==> config.mk <==
export PLATFORM = asap7
export DESIGN_NAME = lc3b_mem_arbiter_flat
export DESIGN_NICKNAME = d
export VERILOG_FILES = /design/src/rtl/lc3b_mem_arbiter_pkg.sv /design/src/rtl/lc3b_mem_arbiter_if.sv /design/src/rtl/lc3b_mem_arbiter_rr_select.sv /design/src/rtl/lc3b_mem_arbiter.sv /design/src/flat_wrapper.sv
export SDC_FILE = /design/constraint.sdc
export NUM_CORES = 1
export LEC_CHECK = 0
export BUFFER_PORTS_ARGS = -buffer_cell BUFx2_ASAP7_75t_R
export CAP_MARGIN = 10
export CELL_PAD_IN_SITES_DETAIL_PLACEMENT = 0
export CELL_PAD_IN_SITES_GLOBAL_PLACEMENT = 1
export CORE_MARGIN = 3
export CORE_UTILIZATION = 35
export CORNER = TC
export CTS_BUF_LIST = BUFx2_ASAP7_75t_R
export DETAILED_ROUTE_END_ITERATION = 8
export MAX_ROUTING_LAYER = M5
export PLACE_DENSITY_LB_ADDON = 0.1
export SLEW_MARGIN = 20
export SYNTH_ARGS = -nofsm -noshare
export SYNTH_HDL_FRONTEND = slang
export SYNTH_HIERARCHICAL = 1
export SYNTH_MINIMUM_KEEP_SIZE = 0
export SYNTH_SLANG_ARGS = --single-unit
export TNS_END_PERCENT = 5
==> constraint.sdc <==
# times in ps, capacitances in fF
create_clock -name clk -period 445 [get_ports clk]
set_clock_uncertainty 5 [all_clocks]
set_input_delay 22.25 -clock clk [delete_from_list [all_inputs] [get_ports clk]]
set_output_delay 22.25 -clock clk [all_outputs]
set_load 1 [all_outputs]
==> src/rtl/lc3b_mem_arbiter_pkg.sv <==
// lc3b_mem_arbiter_pkg
// Shared types and constants for the LC-3b memory arbiter slice.
//   lc3b_word / lc3b_mem_wmask : default bus word and write-mask types
//   ARB_*_DEFAULT              : default arbiter geometry
//   lc3b_arb_state, ARB_IDLE/ARB_BUSY : arbiter FSM encoding
//   arb_wrap()                 : (base + off) mod n, used for ring arithmetic
package lc3b_mem_arbiter_pkg;

    localparam int unsigned ARB_NUM_PORTS_DEFAULT  = 2;
    localparam int unsigned ARB_ADDR_WIDTH_DEFAULT = 16;
    localparam int unsigned ARB_DATA_WIDTH_DEFAULT = 16;

    typedef logic [ARB_ADDR_WIDTH_DEFAULT-1:0]     lc3b_word;
    typedef logic [ARB_DATA_WIDTH_DEFAULT/8-1:0]   lc3b_mem_wmask;

    typedef logic [0:0] lc3b_arb_state;
    localparam lc3b_arb_state ARB_IDLE = 1'b0;
    localparam lc3b_arb_state ARB_BUSY = 1'b1;

    function automatic int unsigned arb_wrap(input int unsigned base,
                                             input int unsigned off,
                                             input int unsigned n);
        return (base + off) % n;
    endfunction

endpackage

==> src/rtl/lc3b_mem_arbiter_if.sv <==
// lc3b_mem_arbiter_if
// Bundles the requester-side and memory-side read/write/resp handshakes.
//   req_read/req_write/req_address/req_wdata/req_byte_enable : per-port requests
//   req_resp (one-hot), req_rdata (broadcast)                : per-port completion
//   mem_read/mem_write/mem_address/mem_wdata/mem_byte_enable : downstream request
//   mem_resp, mem_rdata                                      : downstream completion
// slave  = the arbiter's view; master = the environment (requesters + memory).
interface lc3b_mem_arbiter_if
    import lc3b_mem_arbiter_pkg::*;
#(
    parameter int unsigned NUM_PORTS  = ARB_NUM_PORTS_DEFAULT,
    parameter int unsigned ADDR_WIDTH = ARB_ADDR_WIDTH_DEFAULT,
    parameter int unsigned DATA_WIDTH = ARB_DATA_WIDTH_DEFAULT
);
    localparam int unsigned MASK_WIDTH = DATA_WIDTH / 8;

    logic [NUM_PORTS-1:0]                 req_read;
    logic [NUM_PORTS-1:0]                 req_write;
    logic [NUM_PORTS-1:0][ADDR_WIDTH-1:0] req_address;
    logic [NUM_PORTS-1:0][DATA_WIDTH-1:0] req_wdata;
    logic [NUM_PORTS-1:0][MASK_WIDTH-1:0] req_byte_enable;
    logic [NUM_PORTS-1:0]                 req_resp;
    logic [DATA_WIDTH-1:0]                req_rdata;

    logic                  mem_read;
    logic                  mem_write;
    logic [ADDR_WIDTH-1:0] mem_address;
    logic [DATA_WIDTH-1:0] mem_wdata;
    logic [MASK_WIDTH-1:0] mem_byte_enable;
    logic                  mem_resp;
    logic [DATA_WIDTH-1:0] mem_rdata;

    modport slave (
        input  req_read, req_write, req_address, req_wdata, req_byte_enable,
        output req_resp, req_rdata,
        output mem_read, mem_write, mem_address, mem_wdata, mem_byte_enable,
        input  mem_resp, mem_rdata
    );

    modport master (
        output req_read, req_write, req_address, req_wdata, req_byte_enable,
        input  req_resp, req_rdata,
        input  mem_read, mem_write, mem_address, mem_wdata, mem_byte_enable,
        output mem_resp, mem_rdata
    );

endinterface

==> src/rtl/lc3b_mem_arbiter_rr_select.sv <==
// arbiter_rr_select
// Combinational round-robin picker: first pending port at or after ptr,
// wrapping from NUM_PORTS-1 back to 0.
//   pending : per-port request vector
//   ptr     : highest-priority port index this round
//   valid   : any port pending
//   index   : selected port (meaningful only when valid)
module arbiter_rr_select
    import lc3b_mem_arbiter_pkg::*;
#(
    parameter int unsigned NUM_PORTS = ARB_NUM_PORTS_DEFAULT
) (
    input  logic [NUM_PORTS-1:0]         pending,
    input  logic [$clog2(NUM_PORTS)-1:0] ptr,
    output logic                         valid,
    output logic [$clog2(NUM_PORTS)-1:0] index
);
    localparam int unsigned IDX_WIDTH = $clog2(NUM_PORTS);

    logic [NUM_PORTS-1:0] rotated;
    int unsigned          first;

    // Rotate so ptr lands at bit 0, take the lowest set bit, then rotate the
    // offset back. Modulo arithmetic keeps non-power-of-2 counts correct.
    always_comb begin
        rotated = '0;
        valid   = 1'b0;
        first   = 0;
        for (int unsigned i = 0; i < NUM_PORTS; i++) begin
            rotated[i] = pending[IDX_WIDTH'(arb_wrap(32'(ptr), i, NUM_PORTS))];
        end
        for (int unsigned i = 0; i < NUM_PORTS; i++) begin
            if (!valid && rotated[i]) begin
                valid = 1'b1;
                first = i;
            end
        end
        index = IDX_WIDTH'(arb_wrap(32'(ptr), first, NUM_PORTS));
    end

endmodule

==> src/rtl/lc3b_mem_arbiter.sv <==
// lc3b_mem_arbiter
// N-port round-robin arbiter in front of one LC-3b memory port. The winner's
// request is captured on grant and replayed to memory until mem_resp.
//   clk, reset : rising-edge clock, synchronous active-high reset
//   bus        : requester and memory handshakes (slave modport)
//   busy       : high while a transaction is outstanding
//   grant_id   : port being served, 0 when idle
module lc3b_mem_arbiter
    import lc3b_mem_arbiter_pkg::*;
#(
    parameter int unsigned NUM_PORTS  = ARB_NUM_PORTS_DEFAULT,
    parameter int unsigned ADDR_WIDTH = ARB_ADDR_WIDTH_DEFAULT,
    parameter int unsigned DATA_WIDTH = ARB_DATA_WIDTH_DEFAULT
) (
    input  logic                         clk,
    input  logic                         reset,
    lc3b_mem_arbiter_if.slave            bus,
    output logic                         busy,
    output logic [$clog2(NUM_PORTS)-1:0] grant_id
);
    localparam int unsigned MASK_WIDTH = DATA_WIDTH / 8;
    localparam int unsigned IDX_WIDTH  = $clog2(NUM_PORTS);

    lc3b_arb_state         state;
    logic [IDX_WIDTH-1:0]  ptr;
    logic [IDX_WIDTH-1:0]  cur_id;
    logic                  op_write;
    logic [ADDR_WIDTH-1:0] lat_address;
    logic [DATA_WIDTH-1:0] lat_wdata;
    logic [MASK_WIDTH-1:0] lat_byte_enable;

    logic [NUM_PORTS-1:0]  pending;
    logic                  sel_valid;
    logic [IDX_WIDTH-1:0]  sel_id;

    assign pending = bus.req_read | bus.req_write;

    arbiter_rr_select #(.NUM_PORTS(NUM_PORTS)) u_select (
        .pending (pending),
        .ptr     (ptr),
        .valid   (sel_valid),
        .index   (sel_id)
    );

    always_ff @(posedge clk) begin
        if (reset) begin
            state           <= ARB_IDLE;
            ptr             <= '0;
            cur_id          <= '0;
            op_write        <= 1'b0;
            lat_address     <= '0;
            lat_wdata       <= '0;
            lat_byte_enable <= '0;
        end else if (state == ARB_IDLE) begin
            if (sel_valid) begin
                cur_id          <= sel_id;
                // read+write on one port resolves to the write
                op_write        <= bus.req_write[sel_id];
                lat_address     <= bus.req_address[sel_id];
                lat_wdata       <= bus.req_wdata[sel_id];
                lat_byte_enable <= bus.req_byte_enable[sel_id];
                state           <= ARB_BUSY;
            end
        end else begin
            if (bus.mem_resp) begin
                ptr   <= IDX_WIDTH'(arb_wrap(32'(cur_id), 1, NUM_PORTS));
                state <= ARB_IDLE;
            end
        end
    end

    assign busy     = (state == ARB_BUSY);
    assign grant_id = busy ? cur_id : '0;

    assign bus.mem_read        = busy & ~op_write;
    assign bus.mem_write       = busy &  op_write;
    assign bus.mem_address     = lat_address;
    assign bus.mem_wdata       = lat_wdata;
    assign bus.mem_byte_enable = lat_byte_enable;

    // Completion is a same-cycle pass-through; reset suppresses it so an
    // abandoned transaction never reports back.
    always_comb begin
        bus.req_resp = '0;
        if (busy && bus.mem_resp && !reset) begin
            bus.req_resp[cur_id] = 1'b1;
        end
    end

    assign bus.req_rdata = bus.mem_rdata;

endmodule
==> src/flat_wrapper.sv <==
// flat-port wrapper written by rule: the top's interface ports become plain ports
module lc3b_mem_arbiter_flat import lc3b_mem_arbiter_pkg::*;
#(
    parameter int unsigned NUM_PORTS  = ARB_NUM_PORTS_DEFAULT,
    parameter int unsigned ADDR_WIDTH = ARB_ADDR_WIDTH_DEFAULT,
    parameter int unsigned DATA_WIDTH = ARB_DATA_WIDTH_DEFAULT
)
  (clk, reset, busy, grant_id, bus_req_read, bus_req_write, bus_req_address, bus_req_wdata, bus_req_byte_enable, bus_req_resp, bus_req_rdata, bus_mem_read, bus_mem_write, bus_mem_address, bus_mem_wdata, bus_mem_byte_enable, bus_mem_resp, bus_mem_rdata);
  lc3b_mem_arbiter_if #(.NUM_PORTS(NUM_PORTS), .ADDR_WIDTH(ADDR_WIDTH), .DATA_WIDTH(DATA_WIDTH)) bus_i ();
  input  logic clk;
  input  logic reset;
  output logic busy;
  output logic [$clog2(NUM_PORTS)-1:0] grant_id;
  input wire logic [$bits(bus_i.req_read)-1:0] bus_req_read;
  input wire logic [$bits(bus_i.req_write)-1:0] bus_req_write;
  input wire logic [$bits(bus_i.req_address)-1:0] bus_req_address;
  input wire logic [$bits(bus_i.req_wdata)-1:0] bus_req_wdata;
  input wire logic [$bits(bus_i.req_byte_enable)-1:0] bus_req_byte_enable;
  output wire logic [$bits(bus_i.req_resp)-1:0] bus_req_resp;
  output wire logic [$bits(bus_i.req_rdata)-1:0] bus_req_rdata;
  output wire logic [$bits(bus_i.mem_read)-1:0] bus_mem_read;
  output wire logic [$bits(bus_i.mem_write)-1:0] bus_mem_write;
  output wire logic [$bits(bus_i.mem_address)-1:0] bus_mem_address;
  output wire logic [$bits(bus_i.mem_wdata)-1:0] bus_mem_wdata;
  output wire logic [$bits(bus_i.mem_byte_enable)-1:0] bus_mem_byte_enable;
  input wire logic [$bits(bus_i.mem_resp)-1:0] bus_mem_resp;
  input wire logic [$bits(bus_i.mem_rdata)-1:0] bus_mem_rdata;
  assign bus_i.req_read = bus_req_read;
  assign bus_i.req_write = bus_req_write;
  assign bus_i.req_address = bus_req_address;
  assign bus_i.req_wdata = bus_req_wdata;
  assign bus_i.req_byte_enable = bus_req_byte_enable;
  assign bus_req_resp = bus_i.req_resp;
  assign bus_req_rdata = bus_i.req_rdata;
  assign bus_mem_read = bus_i.mem_read;
  assign bus_mem_write = bus_i.mem_write;
  assign bus_mem_address = bus_i.mem_address;
  assign bus_mem_wdata = bus_i.mem_wdata;
  assign bus_mem_byte_enable = bus_i.mem_byte_enable;
  assign bus_i.mem_resp = bus_mem_resp;
  assign bus_i.mem_rdata = bus_mem_rdata;
  lc3b_mem_arbiter #(.NUM_PORTS(NUM_PORTS), .ADDR_WIDTH(ADDR_WIDTH), .DATA_WIDTH(DATA_WIDTH)) u_core (.clk(clk), .reset(reset), .bus(bus_i), .busy(busy), .grant_id(grant_id));
endmodule
==> flow_summary.toml <==
[drt]
vias = 2666
drt_wl_total_um = 954
via_per_inst = 5.67
detail-route-antenna-nets = 0
drc = 0
dr.pass1.iters = 2
route.detailed.wl_per_inst_um = 2.03
count_of_routing_violations_after_the_opening_detailed_route_iteration = 55

[critical_path]
critical-path-slowest-cell = "MAJx2_ASAP7_75t_R"
worst_r2r_endpoint = "u_core/bus.mem_address[3]"
cp_max_fo = 41
r2r_cells = 7
timing.critical_path.required_ps = 477
critical_path.endpoint_type = "flop"
timing.setup.critical_path_class = "reg2reg"
slowest_delay_ps = 73
timing.rr.start = "u_core/ptr"
critical_path.cell_chain = "INVx1 -> MAJx2 -> BUFx6f -> NAND2x1 -> OA211x2 -> BUFx2 -> AOI211x1"
worst-endpoint-arrival_ps = 359
critical_path.startpoint_type = "flop"
r2r_setup_slack_ps = 117

[die]
placement_rows = 34
ios = 147
starting_utilization_of_the_core_area_pct = 36.8
design.core.area_um2 = 88.2
floorplan.die.height_um = 15.6
die_footprint_um2 = 244
dieWidth_um = 15.6

[min_path]
hold_end = "u_core/bus.mem_address[14]"
class_of_the_worst_hold_path = "in2reg"
hold_path_depth = 4
hold_path_startpoint = "bus_req_address[14]"

[clock_tree]
post_cts.repair.setup_buffers = 0
clock_tree.buffer_depth = 2
ctsResizeCount = 0
h-tree-depth = 2
worst_setup_hold_path_clk_slew_ps = 34
cts_tree = "built"
latest_clock_arrival_within_the_worst_skew_pair_ps = 52
clock-root-buffer = "BUFx2_ASAP7_75t_R"
numCtsBuffers = 5
cts.sinks = 38

[grt]
grt.overflow.total = 0
grt_start_max_net_pins = 42
total_grt_usage_pct = 5.93
grt_pass1_wl_um = 1400
first_global_vias = 2490

[run_status]
status = "finished clean"

[sta]
maxSlewHeadroom_pct = 38.6
timing_max_transition_violations_final = 0
finalSetupViolCount = 0
timing.fmax_mhz = 3050
fin_crit_sh_pct = 73.6
grt_setup_unrepaired = "no"
min_clock_period_post_route_ps = 328
tightest_slew_ps = 196
fin_tns_setup_ps = 0
timing_hold_violations_final = 0

[power_and_ir_drop]
power.switching_fraction_pct = 30.9
worst_ir_drop_vdd_mv = 1.46
finalPower_mw = 0.257
power_leakage_nw = 32.5
part_of_the_total_power_dissipated_in_the_clock_network_pct = 18.4
power.density_nw_per_um2 = 5880
power.sequential.fraction_pct = 47.9
power_frac_comb_pct = 33.7
cell_internal_pwr_mw = 0.177
power.switching_mw = 0.0795

[finish]
final_area_um2 = 43.7
finalCoreUtilization_pct = 49.5
layout.nets = 493
layout.cells.non_filler = 470
insertedDiodeCount = 0
areaGrowthSynthToFinish_pct = 34.4
post_route_cells_drive_above_1_share_pct = 52.7

[yosys]
ys_ff_latch = 38
post_synth_design_cell_area_um2 = 32.5
syn_nets = 362
synth_area_leaders = "DFFHQNx1_ASAP7_75t_R (34%), AOI211x1_ASAP7_75t_R (19%), OA211x2_ASAP7_75t_R (13%), INVx1_ASAP7_75t_R (10%), NAND2x1_ASAP7_75t_R (9.7%)"
yosysMostFrequentCell = "INVx1_ASAP7_75t_R"
synth_seq_area_share_pct = 34.1
postSynthAreaPerCell_um2 = 0.120
synth_async_sr_flop_share_pct = 0
synth_warnings = 34
synth_cell_type_count = 23
synth_largest_area_cell = "DFFHQNx1_ASAP7_75t_R"
syn_inst = 271
synth_largest_type_area_fraction_pct = 34.1
ys_top_cells_by_count = "INVx1_ASAP7_75t_R (74), DFFHQNx1_ASAP7_75t_R (38), NAND2x1_ASAP7_75t_R (36), OA211x2_ASAP7_75t_R (36), AOI211x1_ASAP7_75t_R (35)"
primary_ff_master_synth = "DFFHQNx1_ASAP7_75t_R"

[place]
hpwl_um = 748
final_gp_congestion = 0.517
dp_cells = 420
io_buffer_count = 114
area_after_detailed_placement_um2 = 40.0

[job]
drv.max_cap_violation_count = 0
## sequential cells by signal (all words and copies together) (netlist names)
register                    flops
u_core/bus.mem_address         16
u_core/bus.mem_wdata           16
u_core/bus.mem_byte_enable      2
u_core/busy                     1
u_core/cur_id                   1
u_core/op_write                 1
u_core/ptr                      1
## through the flow
| stage | hold WS, ps | setup WS, ps |
|---|---|---|
| 6_report | 1.94 | 117 |
| 5_1_grt | 0.00462 | 108 |
| 4_1_cts | 0.00355 | 146 |
| 3_5_place_dp | 39.5 | 144 |
| 3_3_place_gp | 39.5 | 146 |
| 2_1_floorplan | 33.7 | 223 |
## worst max-delay path by stage
stage / start / to / slack [ps]
2_1_floorplan: u_core/ptr / u_core/bus.mem_address[10] / 223
3_3_place_gp: bus_req_write[0] / u_core/bus.mem_byte_enable[0] / 146
4_1_cts: u_core/ptr / u_core/bus.mem_address[5] / 146
3_5_place_dp: bus_req_write[0] / u_core/bus.mem_address[10] / 144
6_report: u_core/ptr / u_core/bus.mem_address[3] / 117
5_1_grt: u_core/ptr / u_core/bus.mem_address[3] / 108
## worst max-delay path: cells and delay by family, from the launching register on
kind,cells,cell delay [ps]
buf+inv,3,91
fa+ha+maj,1,73
flops,1,55
compound gates,2,51
simple gates,1,14
## repair_timing
| item | 4_1_cts | 5_1_grt |
|---|---|---|
| hold endpoints to repair | 11 | 20 |
| endpoints found under the setup margin | 0 | 0 |
| hold buffers | 15 | 28 |
## power groups by stage
stage,clock network (mW),logic (mW),registers [mW]
2_1_floorplan,0,0.0585,0.126
3_3_place_gp,0,0.0801,0.127
5_1_grt,0.0520,0.0931,0.124
4_1_cts,0.0489,0.0833,0.123
6_report,0.0473,0.0867,0.123
3_5_place_dp,0,0.0801,0.127
## layer usage
layer / track usage (%) / wire length, µm / vias up
M7: - / 0 / -
M1: - / - / 1114
M3: 7.79 / 375 / 161
M4: 3.86 / 133 / 89
M5: 2.66 / 106 / 0
M2: 8.43 / 339 / 1302
M6: - / 0 / 0
## cell families after synthesis
| group | Yosys count | synth area share [%] |
|---|---|---|
| fa+ha+maj | 1 | 0.404 |
| flops | 38 | 34.1 |
| buf+inv | 110 | 19.4 |
| simple gates | 49 | 13.8 |
| compound gates | 73 | 32.3 |
## cells in the final DEF (no fill, tap or decap), types with 2 or more instances in the layout
master,Yosys,final
BUFx2_ASAP7_75t_R,24,164
INVx1_ASAP7_75t_R,74,74
DFFHQNx1_ASAP7_75t_R,38,38
NAND2x1_ASAP7_75t_R,36,36
OA211x2_ASAP7_75t_R,36,36
AOI211x1_ASAP7_75t_R,35,35
NOR2x1_ASAP7_75t_R,3,3
OR2x2_ASAP7_75t_R,2,2
## area by class of cell
cell class,instances,area (µm²)
inverters,75,3.30
clock buffers,7,0.510
well taps,68,1.98
multi-input cells,123,15.1
flip-flops and latches,38,11.1
repair buffers,159,11.7
fillers,508,44.6
Power figures use the tool's default switching activity.
